This run uses the ASAP7 PDK with modified .lib files. The gates' delay, capacitance and power values were changed, so the results differ from those of the original ASAP7. The other PDK files (.lef, .gds, wire RC) are unchanged.

## config.mk

```make
export PLATFORM = asap7
export DESIGN_NAME = mul_issue_unit
export DESIGN_NICKNAME = d
export VERILOG_FILES = /design/src/rtl/mul_issue_unit.sv
export SDC_FILE = /design/constraint.sdc
export NUM_CORES = 1
export LEC_CHECK = 0
export ABC_AREA = 1
export BUFFER_PORTS_ARGS = -buffer_cell BUFx2_ASAP7_75t_R
export CORE_MARGIN = 1.2
export CORE_UTILIZATION = 35
export CORNER = WC
export CTS_CLUSTER_DIAMETER = 15
export DETAILED_ROUTE_END_ITERATION = 12
export PLACE_DENSITY = 0.64
export SYNTH_ARGS = -nofsm -noshare
export SYNTH_HDL_FRONTEND = slang
export SYNTH_SLANG_ARGS = --single-unit
export WC_NLDM_LIB_FILES = /design/modified/asap7sc7p5t_AO_RVT_SS_nldm_211120.lib /design/modified/asap7sc7p5t_INVBUF_RVT_SS_nldm_220122.lib /design/modified/asap7sc7p5t_OA_RVT_SS_nldm_211120.lib /design/modified/asap7sc7p5t_SIMPLE_RVT_SS_nldm_211120.lib /design/modified/asap7sc7p5t_SEQ_RVT_SS_nldm_220123.lib
```

## constraint.sdc

```tcl
# times in ps, capacitances in fF
create_clock -name clk -period 830 [get_ports clk]
set_input_delay 41.5 -clock clk [delete_from_list [all_inputs] [get_ports clk]]
set_output_delay 41.5 -clock clk [all_outputs]
set_load 1 [all_outputs]
```

## src/rtl/mul_issue_unit.sv

```systemverilog
// rtl/mul_issue_unit.sv - M-extension multiply issue unit
// Sequences one op at a time through an external shift-add multiplier and hands the result to the CDB.
module mul_issue_unit #(
  parameter int OPERAND_WIDTH = 32,
  parameter int TAG_WIDTH     = 5
) (
  input  logic                       clk,
  input  logic                       rst,
  input  logic                       branch_mispredicted,
  input  logic                       issue_valid,
  output logic                       issue_ready,
  input  logic [2:0]                 issue_funct3,
  input  logic [OPERAND_WIDTH-1:0]   issue_rs1,
  input  logic [OPERAND_WIDTH-1:0]   issue_rs2,
  input  logic [TAG_WIDTH-1:0]       issue_tag,
  input  logic [4:0]                 issue_rd,
  output logic                       mul_start,
  output logic [1:0]                 mul_type,
  output logic [OPERAND_WIDTH-1:0]   mul_a,
  output logic [OPERAND_WIDTH-1:0]   mul_b,
  input  logic [2*OPERAND_WIDTH-1:0] mul_p,
  input  logic                       mul_done,
  output logic                       cdb_valid,
  input  logic                       cdb_ready,
  output logic [TAG_WIDTH-1:0]       cdb_tag,
  output logic [4:0]                 cdb_rd,
  output logic [OPERAND_WIDTH-1:0]   cdb_data
);

  typedef enum logic [1:0] {
    S_IDLE   = 2'd0,
    S_BUSY   = 2'd1,
    S_RESULT = 2'd2
  } state_t;

  state_t                     r_state;
  state_t                     w_next;
  logic [1:0]                 r_funct;
  logic [1:0]                 r_mul_type;
  logic                       r_mul_start;
  logic [OPERAND_WIDTH-1:0]   r_mul_a;
  logic [OPERAND_WIDTH-1:0]   r_mul_b;
  logic [TAG_WIDTH-1:0]       r_cdb_tag;
  logic [4:0]                 r_cdb_rd;
  logic [OPERAND_WIDTH-1:0]   r_cdb_data;
  logic                       w_accept;
  logic                       w_trivial;
  logic                       w_capture;
  logic [1:0]                 w_type;

  assign issue_ready = (r_state == S_IDLE) && !branch_mispredicted && !rst;
  assign w_accept    = issue_valid && issue_ready;
  // Non-multiply funct3 codes and zero operands resolve to 0 without touching the multiplier.
  assign w_trivial   = issue_funct3[2] || (issue_rs1 == '0) || (issue_rs2 == '0);
  assign w_capture   = (r_state == S_BUSY) && mul_done && !branch_mispredicted;

  always_comb begin
    w_type = 2'b00;
    case (issue_funct3[1:0])
      2'b01:   w_type = 2'b01;
      2'b10:   w_type = 2'b10;
      default: w_type = 2'b00;
    endcase
  end

  always_comb begin
    w_next = r_state;
    case (r_state)
      S_IDLE: begin
        if (w_accept) begin
          w_next = w_trivial ? S_RESULT : S_BUSY;
        end
      end
      S_BUSY: begin
        if (mul_done) begin
          w_next = S_RESULT;
        end
      end
      S_RESULT: begin
        if (cdb_ready) begin
          w_next = S_IDLE;
        end
      end
      default: w_next = S_IDLE;
    endcase
    if (branch_mispredicted) begin
      w_next = S_IDLE;
    end
  end

  always_ff @(posedge clk or posedge rst) begin
    if (rst) begin
      r_state <= S_IDLE;
    end else begin
      r_state <= w_next;
    end
  end

  always_ff @(posedge clk or posedge rst) begin
    if (rst) begin
      r_funct     <= 2'b00;
      r_mul_type  <= 2'b00;
      r_mul_start <= 1'b0;
      r_mul_a     <= '0;
      r_mul_b     <= '0;
      r_cdb_tag   <= '0;
      r_cdb_rd    <= 5'd0;
      r_cdb_data  <= '0;
    end else begin
      // Registered copy of the next state keeps mul_start glitch-free and high exactly in BUSY.
      r_mul_start <= (w_next == S_BUSY);
      if (w_accept) begin
        r_funct    <= issue_funct3[1:0];
        r_mul_type <= w_type;
        r_mul_a    <= issue_rs1;
        r_mul_b    <= issue_rs2;
        r_cdb_tag  <= issue_tag;
        r_cdb_rd   <= issue_rd;
        if (w_trivial) begin
          r_cdb_data <= '0;
        end
      end
      if (w_capture) begin
        r_cdb_data <= (r_funct == 2'b00) ? mul_p[OPERAND_WIDTH-1:0]
                                         : mul_p[2*OPERAND_WIDTH-1:OPERAND_WIDTH];
      end
    end
  end

  assign mul_start = r_mul_start;
  assign mul_type  = r_mul_type;
  assign mul_a     = r_mul_a;
  assign mul_b     = r_mul_b;
  assign cdb_valid = (r_state == S_RESULT);
  assign cdb_tag   = r_cdb_tag;
  assign cdb_rd    = r_cdb_rd;
  assign cdb_data  = r_cdb_data;

endmodule

```

## asap7_excerpts/config.mk

```make
# Excerpt of asap7/config.mk
# A value set with ?= is a default, which the design's own settings replace.
export DONT_USE_CELLS          = *x1p*_ASAP7* *xp*_ASAP7*
export DONT_USE_CELLS          += SDF* ICG*
export PLACE_DENSITY ?= 0.60
export MIN_ROUTING_LAYER       ?= M2
export MIN_CLK_ROUTING_LAYER   ?= M4
export MAX_ROUTING_LAYER       ?= M7
```

## asap7_excerpts/tech.lef

```lef
# Excerpt of asap7/lef/asap7_tech_1x_201209.lef
LAYER M1
  TYPE ROUTING ;
  DIRECTION VERTICAL ;
  PITCH 0.036 ;
  WIDTH 0.018 ;
END M1
LAYER M2
  TYPE ROUTING ;
  DIRECTION HORIZONTAL ;
  WIDTH 0.018 ;
  PITCH 0.045 0.036 ;
END M2
LAYER M3
  TYPE ROUTING ;
  DIRECTION VERTICAL ;
  PITCH 0.036 ;
  WIDTH 0.018 ;
END M3
LAYER M4
  TYPE ROUTING ;
  DIRECTION HORIZONTAL ;
  PITCH 0.048 ;
  WIDTH 0.024 ;
END M4
LAYER M5
  TYPE ROUTING ;
  DIRECTION VERTICAL ;
  PITCH 0.048 ;
  WIDTH 0.024 ;
END M5
LAYER M6
  TYPE ROUTING ;
  DIRECTION HORIZONTAL ;
  PITCH 0.064 ;
  WIDTH 0.032 ;
END M6
LAYER M7
  TYPE ROUTING ;
  DIRECTION VERTICAL ;
  PITCH 0.064 ;
  WIDTH 0.032 ;
  TYPE ROUTING ;
  DIRECTION VERTICAL ;
END M7
# Excerpt of asap7/lef/asap7sc7p5t_28_R_1x_220121a.lef
SITE asap7sc7p5t
  CLASS CORE ;
  SIZE 0.054 BY 0.270 ;
END asap7sc7p5t
```

## asap7_excerpts/setRC.tcl

```tcl
# Excerpt of asap7/setRC.tcl
# Resistance in kohm and capacitance in fF, per um of wire. Final timing uses extracted values instead.
set_layer_rc -layer M2 -resistance 4.62311E-02 -capacitance 1.84542E-01
set_layer_rc -layer M3 -resistance 3.63251E-02 -capacitance 1.53955E-01
set_layer_rc -layer M4 -resistance 2.03083E-02 -capacitance 1.89434E-01
set_layer_rc -layer M5 -resistance 1.93005E-02 -capacitance 1.71593E-01
set_layer_rc -layer M6 -resistance 1.18619E-02 -capacitance 1.76146E-01
set_layer_rc -layer M7 -resistance 1.25311E-02 -capacitance 1.47030E-01
set_wire_rc -signal -resistance 3.23151E-02 -capacitance 1.73323E-01
set_wire_rc -clock -resistance 5.13971E-02 -capacitance 1.44549E-01
```

## asap7_excerpts/modified/cells.lib

```liberty
/* Modified .lib (not the original ASAP7 values) */
/* An excerpt, not the whole library; the values are the modified ones that the flow read. It holds,
   for a selection of cell families, the type with the most instances after synthesis (run 1). Some
   cells of the worst setup path after synthesis (run 1) are included. Delay tables are given for
   some arcs of that path, cut to the rows and columns near its slews and loads. Where several
   tables fit an arc's edges, the slowest sets its delay; tables that set no delay on this path are
   left out. The other tables are samples, cut to their first index points. All files have the units
   and conditions of the first. Everything else is left out. */
/* /design/modified/asap7sc7p5t_AO_RVT_SS_nldm_211120.lib (modified) */
library (asap7sc7p5t_AO_RVT_SS_nldm_211120) {
  delay_model : table_lookup;
  capacitive_load_unit (1,ff);
  leakage_power_unit : "1pW";
  time_unit : "1ps";
  voltage_unit : "1V";
  nom_voltage : 0.63;
  lu_table_template (delay_template_7x7_x1) {
    variable_1 : input_net_transition;
    variable_2 : total_output_net_capacitance;
  }
  power_lut_template (power_template_7x7_x1) {
    variable_1 : input_transition_time;
    variable_2 : total_output_net_capacitance;
  }
  cell (AO21x1_ASAP7_75t_R) {
    area : 0.08748;
    leakage_power () {
      value : 2999.67;
    }
    pin (Y) {
      direction : output;
      function : "(A1 * A2) + (B)";
      timing () {
        related_pin : "B";
        timing_sense : positive_unate;
        timing_type : combinational;
        when : "(!A1 * A2)";
        cell_rise (delay_template_7x7_x1) {
          index_1 ("10, 20");
          index_2 ("0.72, 1.44");
          values ( \
            "18.4742, 22.7119", \
            "21.5031, 25.737" \
          );
        }
      }
      internal_power () {
        related_pin : "B";
        when : "(!A1 * !A2)";
        rise_power (power_template_7x7_x1) {
          index_1 ("5, 10, 20");
          index_2 ("0.72, 1.44");
          values ( \
            "0.0776134, 0.0801594", \
            "0.0753652, 0.0780098", \
            "0.0712316, 0.0735715" \
          );
        }
      }
    }
    pin (A1) {
      direction : input;
      capacitance : 0.504216;
    }
    pin (A2) {
      direction : input;
      capacitance : 0.517687;
    }
    pin (B) {
      direction : input;
      capacitance : 0.518558;
    }
  }
}
/* /design/modified/asap7sc7p5t_INVBUF_RVT_SS_nldm_220122.lib (modified) */
library (asap7sc7p5t_INVBUF_RVT_SS_nldm_211120) {
  lu_table_template (delay_template_7x7_x1) {
    variable_1 : input_net_transition;
    variable_2 : total_output_net_capacitance;
  }
  cell (BUFx2_ASAP7_75t_R) {
    area : 0.0729;
    leakage_power () {
      value : 2149.93;
    }
    pin (Y) {
      direction : output;
      function : "A";
      timing () {
        related_pin : "A";
        timing_sense : positive_unate;
        timing_type : combinational;
        cell_rise (delay_template_7x7_x1) {
          index_1 ("10, 20, 40");
          index_2 ("1.44, 2.88, 5.76");
          values ( \
            "24.4629, 29.4118, 38.3037", \
            "27.8042, 32.7085, 41.7011", \
            "34.1329, 39.0562, 48.0572" \
          );
        }
      }
    }
    pin (A) {
      direction : input;
      capacitance : 0.37481;
    }
  }
  cell (BUFx3_ASAP7_75t_R) {
    area : 0.08748;
    pin (Y) {
      direction : output;
      function : "A";
      timing () {
        related_pin : "A";
        timing_sense : positive_unate;
        timing_type : combinational;
        cell_rise (delay_template_7x7_x1) {
          index_1 ("40, 80");
          index_2 ("1.44, 2.88, 5.76, 11.52");
          values ( \
            "31.4792, 34.9918, 41.19, 52.9448", \
            "40.5019, 44.1594, 50.5213, 62.366" \
          );
        }
      }
    }
    pin (A) {
      direction : input;
      capacitance : 0.434903;
    }
  }
  cell (INVx1_ASAP7_75t_R) {
    area : 0.04374;
    leakage_power () {
      value : 770.802;
    }
    pin (Y) {
      direction : output;
      function : "!A";
    }
    pin (A) {
      direction : input;
      capacitance : 0.625067;
    }
  }
  cell (INVx2_ASAP7_75t_R) {
    area : 0.05832;
    pin (Y) {
      direction : output;
      function : "!A";
      timing () {
        related_pin : "A";
        timing_sense : negative_unate;
        timing_type : combinational;
        cell_rise (delay_template_7x7_x1) {
          index_1 ("5, 10");
          index_2 ("46.08, 92.16");
          values ( \
            "136.975, 269.562", \
            "138.509, 271.101" \
          );
        }
      }
    }
    pin (A) {
      direction : input;
      capacitance : 1.19811;
    }
  }
}
/* /design/modified/asap7sc7p5t_SIMPLE_RVT_SS_nldm_211120.lib (modified) */
library (asap7sc7p5t_SIMPLE_RVT_SS_nldm_211120) {
  lu_table_template (delay_template_7x7_x1) {
    variable_1 : input_net_transition;
    variable_2 : total_output_net_capacitance;
  }
  power_lut_template (power_template_7x7_x1) {
    variable_1 : input_transition_time;
    variable_2 : total_output_net_capacitance;
  }
  cell (AND3x1_ASAP7_75t_R) {
    area : 0.08748;
    leakage_power () {
      value : 2487.87;
    }
    pin (Y) {
      direction : output;
      function : "(A * B * C)";
      timing () {
        related_pin : "A";
        timing_sense : positive_unate;
        timing_type : combinational;
        cell_rise (delay_template_7x7_x1) {
          index_1 ("20, 40, 80");
          index_2 ("0.72, 1.44");
          values ( \
            "34.2017, 39.7193", \
            "39.7104, 45.2106", \
            "48.1789, 53.8296" \
          );
        }
      }
      internal_power () {
        related_pin : "C";
        rise_power (power_template_7x7_x1) {
          index_1 ("5, 10, 20");
          index_2 ("0.72, 1.44");
          values ( \
            "0.0702708, 0.0728821", \
            "0.0685938, 0.071147", \
            "0.0662577, 0.0686494" \
          );
        }
      }
    }
    pin (A) {
      direction : input;
      capacitance : 0.400528;
    }
    pin (B) {
      direction : input;
      capacitance : 0.373127;
    }
    pin (C) {
      direction : input;
      capacitance : 0.37255;
    }
  }
  cell (AND4x2_ASAP7_75t_R) {
    area : 0.11664;
    pin (Y) {
      direction : output;
      function : "(A * B * C * D)";
      timing () {
        related_pin : "B";
        timing_sense : positive_unate;
        timing_type : combinational;
        cell_rise (delay_template_7x7_x1) {
          index_1 ("80, 160, 320");
          index_2 ("1.44, 2.88");
          values ( \
            "63.5049, 70.5321", \
            "77.3999, 84.608", \
            "98.0476, 105.822" \
          );
        }
      }
    }
    pin (A) {
      direction : input;
      capacitance : 0.4029;
    }
    pin (B) {
      direction : input;
      capacitance : 0.372406;
    }
    pin (C) {
      direction : input;
      capacitance : 0.369757;
    }
    pin (D) {
      direction : input;
      capacitance : 0.382658;
    }
  }
  cell (NAND2x1_ASAP7_75t_R) {
    area : 0.08748;
    leakage_power () {
      value : 1927.61;
    }
    pin (Y) {
      direction : output;
      function : "(!A) + (!B)";
      timing () {
        related_pin : "A";
        timing_sense : negative_unate;
        timing_type : combinational;
        cell_rise (delay_template_7x7_x1) {
          index_1 ("5, 10");
          index_2 ("0.72, 1.44, 2.88");
          values ( \
            "14.1904, 18.69, 27.4996", \
            "15.7491, 20.2874, 29.1335" \
          );
        }
      }
    }
    pin (A) {
      direction : input;
      capacitance : 0.804662;
    }
    pin (B) {
      direction : input;
      capacitance : 0.804266;
    }
  }
  cell (NOR2x1_ASAP7_75t_R) {
    area : 0.08748;
    leakage_power () {
      value : 1825.92;
    }
    pin (Y) {
      direction : output;
      function : "(!A * !B)";
      timing () {
        related_pin : "A";
        timing_sense : negative_unate;
        timing_type : combinational;
        cell_rise (delay_template_7x7_x1) {
          index_1 ("5, 10, 20");
          index_2 ("0.72, 1.44, 2.88");
          values ( \
            "10.3191, 13.7602, 20.5672", \
            "11.5268, 14.9934, 21.8284", \
            "13.6176, 17.1101, 23.9867" \
          );
        }
      }
    }
    pin (A) {
      direction : input;
      capacitance : 0.968411;
    }
    pin (B) {
      direction : input;
      capacitance : 0.984324;
    }
  }
  cell (OR3x1_ASAP7_75t_R) {
    area : 0.08748;
    leakage_power () {
      value : 1285.86;
    }
    pin (Y) {
      direction : output;
      function : "(A) + (B) + (C)";
      timing () {
        related_pin : "A";
        timing_sense : positive_unate;
        timing_type : combinational;
        cell_rise (delay_template_7x7_x1) {
          index_1 ("5, 10, 20");
          index_2 ("0.72, 1.44");
          values ( \
            "24.256, 30.4009", \
            "26.455, 32.6301", \
            "30.8403, 36.9826" \
          );
        }
      }
    }
    pin (A) {
      direction : input;
      capacitance : 0.499753;
    }
    pin (B) {
      direction : input;
      capacitance : 0.464922;
    }
    pin (C) {
      direction : input;
      capacitance : 0.465396;
    }
  }
  cell (TIEHIx1_ASAP7_75t_R) {
    area : 0.04374;
    leakage_power () {
      value : 1.12852;
    }
    pin (H) {
      direction : output;
      function : "1";
    }
  }
}
/* /design/modified/asap7sc7p5t_SEQ_RVT_SS_nldm_220123.lib (modified) */
library (asap7sc7p5t_SEQ_RVT_SS_nldm_220123) {
  lu_table_template (delay_template_7x7) {
    variable_1 : input_net_transition;
    variable_2 : total_output_net_capacitance;
  }
  power_lut_template (passive_power_template_7x1) {
    variable_1 : input_transition_time;
  }
  cell (DFFASRHQNx1_ASAP7_75t_R) {
    area : 0.37908;
    leakage_power () {
      value : 3483.82;
    }
    pin (QN) {
      direction : output;
      function : "IQN";
      timing () {
        related_pin : "CLK";
        timing_sense : non_unate;
        timing_type : rising_edge;
        cell_rise (delay_template_7x7) {
          index_1 ("5, 10, 20");
          index_2 ("0.72, 1.44");
          values ( \
            "61.8371, 68.5044", \
            "63.3475, 70.0269", \
            "66.3965, 73.0823" \
          );
        }
      }
    }
    pin (CLK) {
      direction : input;
      capacitance : 0.334166;
      internal_power () {
        when : "(!D * !RESETN * !SETN * !QN)";
        rise_power (passive_power_template_7x1) {
          index_1 ("5, 10, 20");
          values ( \
            "0.214391, 0.212803, 0.210288" \
          );
        }
      }
    }
    pin (D) {
      direction : input;
      capacitance : 0.406414;
    }
    pin (RESETN) {
      direction : input;
      capacitance : 0.542099;
    }
    pin (SETN) {
      direction : input;
      capacitance : 0.790336;
    }
    ff (IQN,IQNN) {
      clear : "!SETN";
      clocked_on : "CLK";
      next_state : "!D";
      preset : "!RESETN";
    }
  }
}
```

The following results are with the modified .lib, not the original.
; ---- The excerpt's cells in the synthesized netlist (run 1)
[synth_cells_by_type]
columns = lib_cell, n, area_um2
row1 = INVx1, 127, 5.555
row2 = DFFASRHQNx1, 112, 42.457
row3 = AND3x1, 108, 9.448
row4 = AO21x1, 108, 9.448
row5 = NOR2x1, 47, 4.112
row6 = BUFx2, 34, 2.479
row7 = INVx2, 31, 1.808
row8 = NAND2x1, 9, 0.787
row9 = BUFx3, 3, 0.262
row10 = OR3x1, 2, 0.175
row11 = AND4x2, 1, 0.117
row12 = TIEHIx1, 1, 0.044
row13 = types not in the excerpt (5), 87, 8.952
row14 = all cells, 670, 85.643

; ---- Cell delays on the worst setup path before layout (run 1)
; OpenSTA, ideal clock, no wires.
[synth_path_start]
path_kind = input to register
port_arrival_ps = 41.5
[synth_path_arcs]
columns = lib_cell, pins, edges, input_transition_ps, fanout, load_cap_fF, arc_delay_ps
row1 = INVx2, A->Y, fall->rise, 0.0, 113, 61.09, 178.6
row2 = AND4x2, B->Y, rise->rise, 391.0, 4, 2.85, 115.1
row3 = BUFx3, A->Y, rise->rise, 43.1, 10, 3.93, 38.0
row4 = BUFx2, A->Y, rise->rise, 23.9, 10, 3.99, 37.4
row5 = AND3x1, A->Y, rise->rise, 31.8, 1, 0.51, 35.9
row6 = AO21x1, B->Y, rise->rise, 16.7, 1, 0.41, 18.6
[synth_path_end]
arrival_time_ps = 465.1
t_required_ps = 802.4
slack_ps = 337.3

The following results are with the modified .lib, not the original.
==> flow_summary.yaml, run 1 <==
placed_design:
  numPortBuffers: 257
  placedInstanceArea_um2: 110.3
  dp_hpwl_um: 1598
  place_ws_ps: 411.3
  routabilityCongestion: 0.5324
  dp_cells: 1118
setup_path:
  worst_setup_path_end_kind: "register"
  startpoint_type: "register"
  cp.required_ps: 898
  cp_max_fo: 81
  critPathArrivalTime_ps: 500
  path_class: "reg2reg"
global_route:
  grtUsagem2: 0.1929
  overflow: 0
  grt_pass1_wl_um: 3503
  m3_usage: 0.1484
  globalRoutem4Util: 0.04131
  grt_max_degree: 113
  grt-busiest-layer: "M2"
  grt_pass1_vias: 6870
  grtUsageTotal: 0.08256
layout:
  area_growth_pct: 37.64
  num_antenna_cells: 0
  nets: 1242
  drive_gt1_frac: 0.3982
  fillers: 1308
  instances_no_fill: 1214
  final_area_um2: 117.9
status:
  status: "complete, no violations"
synth:
  synth-main-ff-cell: "DFFASRHQNx1"
  async_flop_share: 1.000
  ys.warnings.count: 1
  synth_seq_area_share: 0.4957
  synth_top_area_frac: 0.4957
  syn-cell-area_um2: 85.64
  yosys.cell_count.top_type: "INVx1"
  yosysUniqueCellTypes: 17
  yosys-top-cells-count: "INVx1 (127), DFFASRHQNx1 (112), AND3x1 (108), AO21x1 (108), NOR2x1 (47)"
  synth_top_area_cell: "DFFASRHQNx1"
  synth-seq-cells: 112
  syn_inst: 670
  syn_area_per_cell_um2: 0.1278
  synth_top_cells_by_area: "DFFASRHQNx1 (50%), AND3x1 (11%), AO21x1 (11%), INVx1 (6.5%), NOR2x1 (4.8%)"
timing:
  setup_viol: 0
  tns_ps: 0
  slew_violations: 0
  relSlewSlack: 0.1941
  max_freq_ghz: 2.317
  fin_ws_ps: 398.3
  tightest_slew_ps: 257.9
  fin_crit_ps: 431.7
  fin_crit_sh: 0.5201
  rsz0062_at_grt: "no"
  hold_viol: 0
  finClkSkew_ps: 6.046
clock_network:
  clock-root-buffer: "BUFx4"
  clk_pin_slew_worst_paths_ps: 43
  clock-sinks: 112
  clk_path_buf_depth: 2
  htree_levels: 3
  cts_setup_buffers: 0
  cts_buffers: 9
  tritoncts: "done"
  clock_latency_ps: 86
floorplanning:
  row_count: 57
  die_h_um: 18.04
  core_um2: 239.3
  ios: 258
  die_w_um: 18.04
  initial_core_util: 0.3578
  dieArea_um2: 325.5
route:
  routedWlPerCell_um: 1.856
  drc: 0
  drt_iter0_markers: 209
  drt_first_pass_iters: 4
  vias: 7286
  vias_per_cell: 6.002
  ant_nets: 0
  wl_um: 2253
run:
  drv_cap: 0
hold_path:
  hold_class: "in2reg"
power:
  powerDensity_nw_per_um2: 2456
  ir_drop_mv: 0.7634
  p_leak_nw: 1543
  total_power_mw: 0.2895
## final timing paths
kind | startpoint | endpoint | slack [ps] | cells past startpoint
max in group asynchronous | rst | mul_a[0] | 746 | 3
worst max-delay path | r_state[1] | r_state[0] | 398 | 9
min in group asynchronous | rst | mul_b[26] | 24 | 3
worst max register to register | r_state[1] | r_state[0] | 398 | 9
worst min-delay path | issue_funct3[2] | r_state[1] | 6 | 5
worst min register to register | cdb_data[7] | cdb_data[7] | 79 | 3
## cell families after synthesis
family,synth area share
other,0.0005107
AND/OR/NAND/NOR,0.2196
buffers and inverters,0.1231
flip-flops,0.4957
AO/OA/AOI/OAI,0.1610
## state kept, by name, indices dropped and copies added, names as in the netlist
name      cells
r_funct       2
mul_b        32
mul_type      2
cdb_data     32
cdb_rd        5
cdb_tag       5
r_state       2
mul_a        32
## worst max-delay path: stages (launching register included)
cell	delay, ps
DFFASRHQNx1	92
AND4x2	55
BUFx6f	46
NAND2x2	28
BUFx6f	57
INVx1	23
AND3x1	40
NOR2x1	11
BUFx2	27
NOR2x1	11
## metrics by stage
stage	util	hold slack, ps
after floorplan	-	58.15
after global placement	0.4607	66.32
after detailed placement	0.4607	66.59
after CTS	0.4925	1.570
after global routing	0.4925	1.112
final	0.4925	6.474
## routing by layer
layer	wire length, um	vias up
M4	321	124
M1	-	2811
M2	853	3826
M7	0	-
M5	106	0
M6	0	0
M3	971	525
## report_power, final
group          internal [mW]  switching (mW)  leakage [nW]  total (mW)
Sequential             0.120         0.00900           209       0.129
Clock                 0.0198          0.0394          28.6      0.0593
Combinational         0.0528          0.0468          1310       0.101
Total                  0.193          0.0952          1540       0.290
## placed cells by master (no fill, tap or decap), drive strengths merged
master,instances
AND4,1
AOI21,35
INV,164
AND3,108
AO22,2
TIEHI,112
AND2,46
OR3,2
NOR2,47
DFFASRHQN,112
CKINVDC,1
BUF,352
AO21,108
NAND2,10
## cell type report
class / count / area, um^2 / area share
tap: 114 / 3.324 / 0.02820
multi-input combinational: 359 / 32.60 / 0.2766
inverter: 158 / 7.377 / 0.06259
clock inverter: 7 / 0.8602 / 0.007297
tie: 112 / 4.899 / 0.04156
timing repair buffer: 343 / 25.44 / 0.2158
sequential: 112 / 42.46 / 0.3602
clock buffer: 9 / 0.9185 / 0.007792
## what timing repair did
item	in CTS	in global routing
hold buffers	80	0
setup endpoints to repair	0	0
hold endpoints to repair	80	0
resized for setup	0	0
Note: power is estimated with default switching activity, not from simulation.
==> inputs of run 2 (changes only) <==
- clock period: 830 -> 420 ps (I/O delays scaled with it)
The following results are with the modified .lib, not the original.
==> flow_summary.yaml, run 2 (synthesized netlist as in run 1, its figures left out) <==
status:
  status: "finished with violations"
  violations: "hold timing"
clock_network:
  cts_buffers: 9
  cts_resized: 0
  clock-sinks: 112
  cts_setup_buffers: 0
  clk_pin_slew_worst_paths_ps: 41
  clk_path_buf_depth: 2
  clock-root-buffer: "BUFx4"
  tritoncts: "done"
  htree_levels: 3
  ctsHoldBuffers: 172
  clock_latency_ps: 85
timing:
  fin_crit_sh: 0.9675
  hold_viol: 4
  max_freq_ghz: 2.461
  slew_violations: 0
  relSlewSlack: 0.2633
  finClkSkew_ps: 5.579
  hold_ws_ps: -1.512
  setup_viol: 0
  fin_crit_ps: 406.3
  tightest_slew_ps: 235.8
layout:
  finish.utilization: 0.5269
  area_growth_pct: 47.26
  layout_common_cells: "BUFx2 (442), INVx1 (127), DFFASRHQNx1 (112), TIEHIx1 (112)"
  drive_gt1_frac: 0.4520
  num_antenna_cells: 0
  nets: 1350
  final_area_um2: 126.1
  final_common_cell: "BUFx2"
setup_path:
  path_class: "reg2out"
  worst_setup_path_end_kind: "output port"
  startpoint_type: "register"
  path_buf_inv: 2
  crit_path_top_delay_cell: "DFFASRHQNx1"
  max_stage_delay_ps: 91
  path_cells: "AND4x2 > BUFx6f > BUFx2"
  critical_path.top_delay_family: "buffers and inverters"
  critPathArrivalTime_ps: 385
  cp.required_ps: 399
  cp_max_fo: 75
power:
  p_leak_nw: 1685
  ir_drop_mv: 1.868
  powerDensity_nw_per_um2: 4720
global_route:
  overflow: 0
  grt_max_degree: 113
  grt_pass1_wl_um: 3583
  grtUsageTotal: 0.08424
  grt_pass1_vias: 7297
placed_design:
  routabilityCongestion: 0.5238
  numPortBuffers: 257
  dp_hpwl_um: 1607
  placedInstanceArea_um2: 110.9
route:
  wl_um: 2320
  vias_per_cell: 5.869
  drc: 0
  drt_iter0_markers: 239
  vias: 7759
  routedWlPerCell_um: 1.755
  drt_first_pass_iters: 4
  ant_nets: 0
run:
  drv_cap: 0
floorplanning:
  row_count: 57
  core_um2: 239.3
  initial_core_util: 0.3578
  die_h_um: 18.04
  die_w_um: 18.04
  dieArea_um2: 325.5
  ios: 258
hold_path:
  hold_class: "in2async"
[run 2: cell count changes in the layout (fill, tap and decap cells not counted), sizes merged]
cell | before | now
INV | 164 | 163
CKINVDC | 1 | 0
BUF | 352 | 462
[run 2: final timing paths]
path                            slack [ps]      endpoint          start  cells past startpoint
worst min register to register          79  cdb_data[29]   cdb_data[29]                      3
max in group asynchronous              340     mul_b[31]            rst                      3
min in group clk                         5     mul_a[24]  issue_rs1[24]                      4
worst max-delay path                    14   issue_ready     r_state[1]                      3
worst max register to register          44   mul_type[1]     r_state[1]                      6
worst min-delay path                    -2  cdb_data[19]            rst                      3
[run 2: power breakdown]
group / switching, mW / internal [mW] / leakage [nW]
registers: 0.0118 / 0.238 / 209
logic: 0.102 / 0.115 / 1440
clock network: 0.0717 / 0.0557 / 36.6
[run 2: through the flow]
step                std cells  setup TNS, ps  power [mW]  setup WS [ps]
floorplan                 781              0      0.3746          23.66
global placement         1122              0      0.4518          76.84
detailed placement       1122              0      0.4518          75.12
CTS                      1310              0      0.5982          38.65
global route             1322         -1.818      0.6223         -1.818
finish                   1322              0      0.5953          13.65
[run 2: cell type report]
type,instances,area (um^2)
clock buffer,11,1.429
clock inverter,5,0.4228
inverter,158,7.377
timing repair buffer,451,33.61
sequential,112,42.46
multi-input combinational,359,32.60
tap,114,3.324
tie,112,4.899
fill,1311,113.2
[run 2: worst reg2reg max path, delay by kind of cell, from the launching register on]
family,cells,stage delay (ps)
AOI/OAI and AO/OA,1,31
and+or+nand+nor,3,164
buffers and inverters,2,69
DFF,1,91
[run 2: per-layer routing]
layer,track usage,up-vias,wire (um)
M7,0,-,0
M5,0.02711,0,108
M4,0.04371,125,325
M3,0.1584,556,1039
M1,-,3027,-
M6,0,0,0
M2,0.1873,4051,847
==> inputs of run 3 (changes only) <==
- clock period: 420 -> 445 ps (I/O delays scaled with it)
The following results are with the modified .lib, not the original.
==> flow_summary.yaml, run 3 (synthesized netlist as in run 1, its figures left out) <==
power:
  powerDensity_nw_per_um2: 4541
  p_leak_nw: 1679
  power_switching_mw: 0.1732
  netSwitchingFraction: 0.3042
  ir_drop_mv: 1.757
  power_frac_clock: 0.223
  intPower_mw: 0.3946
  pwr-share-seq: 0.415
  combPwrFrac: 0.363
  total_power_mw: 0.5694
layout:
  multiInputGateArea_um2: 32.60
  drive_gt1_frac: 0.4460
  num_antenna_cells: 0
  layout_common_cells: "BUFx2 (428), INVx1 (127), DFFASRHQNx1 (112), TIEHIx1 (112)"
  nets: 1337
  seq_area_um2: 42.46
  area_growth_pct: 46.43
  fillers: 1268
  final_common_cell: "BUFx2"
  final_area_um2: 125.4
floorplanning:
  row_count: 57
  ios: 258
  core_um2: 239.3
  die_h_um: 18.04
  die_w_um: 18.04
  dieArea_um2: 325.5
  initial_core_util: 0.3578
setup_path:
  cp.required_ps: 423
  startpoint_type: "register"
  cp_max_fo: 75
  path_cells: "AND4x2 > BUFx6f > BUFx2"
  max_stage_delay_ps: 91
  path_class: "reg2out"
  crit_path_top_delay_cell: "DFFASRHQNx1"
  worst_setup_path_end_kind: "output port"
  critPathArrivalTime_ps: 384
timing:
  finClkSkew_ps: 5.548
  fin_crit_sh: 0.9124
  rsz0062_at_grt: "no"
  tightest_slew_ps: 216.1
  fin_crit_ps: 406.0
  max_freq_ghz: 2.463
  tns_ps: 0
  hold_viol: 0
  slew_violations: 0
  relSlewSlack: 0.3247
  setup_viol: 0
clock_network:
  tritoncts: "done"
  clk_path_buf_depth: 2
  cts_setup_buffers: 0
  clock-sinks: 112
  clk_pin_slew_worst_paths_ps: 41
  cts_buffers: 9
  htree_levels: 3
  cts_resized: 0
  clock-root-buffer: "BUFx4"
  clock_latency_ps: 85
route:
  drc: 0
  route.m4.wl_um: 332
  wl_um: 2350
  drt_first_pass_iters: 4
  routedWlPerCell_um: 1.795
  ant_nets: 0
  vias: 7852
  vias_per_cell: 5.998
  wl_m2_um: 864
  dr_wl_m3_um: 1046
  drt_iter0_markers: 183
global_route:
  grtUsageTotal: 0.08399
  grt_max_degree: 113
  grt_pass1_wl_um: 3556
  grt_pass1_vias: 7334
  overflow: 0
status:
  status: "complete, no violations"
placed_design:
  placedInstanceArea_um2: 111.0
  numPortBuffers: 257
  dp_hpwl_um: 1633
  routabilityCongestion: 0.5261
run:
  drv_cap: 0
hold_path:
  hold_class: "in2reg"
==> run 3: cell count changes in the layout (fill, tap and decap cells not counted) <==
cell    before  now
BUFx10       0    1
BUFx2      442  428
BUFx4f       0    1
BUFx6f      10   11
INVx2       31   30
INVx3        2    1
INVx4        1    3
INVx5        2    0
==> run 3: metal layers <==
metal,track usage,vias up,part of all wire
M1,-,3001,-
M2,0.1888,4146,0.37
M3,0.1569,578,0.45
M4,0.04491,127,0.14
M5,0.02475,0,0.045
M6,0,0,0
M7,0,-,0
==> run 3: power groups by stage <==
stage               clock network (mW)  logic (mW)  registers [mW]
floorplan                            0       0.113           0.240
global placement                     0       0.186           0.241
detailed placement                   0       0.186           0.241
CTS                              0.129       0.204           0.236
global route                     0.135       0.221           0.238
finish                           0.127       0.207           0.236
==> run 3: metrics by stage <==
step / hold WS (ps) / utilization / setup WS (ps) / cells
6_report: 4.051 / 0.5239 / 38.98 / 1309
3_3_place_gp: 48.53 / 0.4638 / 99.04 / 1123
4_1_cts: 0.02044 / 0.5142 / 59.51 / 1277
5_1_grt: 0.01179 / 0.5239 / 20.87 / 1309
3_5_place_dp: 47.43 / 0.4638 / 92.52 / 1123
2_1_floorplan: 38.90 / - / 47.41 / 781
==> run 3: cell type report <==
cell class | count | share of cell area
timing repair buffer | 438 | 0.2610
clock buffer | 13 | 0.01395
multi-input combinational | 359 | 0.2600
tie | 112 | 0.03907
inverter | 158 | 0.05883
clock inverter | 3 | 0.002093
tap | 114 | 0.02651
sequential | 112 | 0.3386
==> run 3: timing repair <==
item / CTS / global route
hold buffers: 138 / 32
endpoints found under the hold margin: 87 / 32
setup endpoints to repair: 0 / 0
==> run 3: path summary, 6_finish.rpt <==
path / end / slack [ps] / start / cells after the start
setup / recovery: issue_ready / 39 / r_state[1] / 3
hold / removal: mul_b[1] / 4 / issue_rs2[1] / 4
setup reg to reg: mul_a[8] / 71 / r_state[1] / 5
hold reg to reg: cdb_data[29] / 79 / cdb_data[29] / 3
max in group asynchronous: mul_a[23] / 375 / rst / 3
min in group asynchronous: mul_b[28] / 6 / rst / 3
==> run 3: critical path, delay by kind of cell (launching register included) <==
| kind | cells | cell delay, ps |
|---|---|---|
| buf+inv | 2 | 108 |
| flops | 1 | 91 |
| simple gates | 1 | 64 |
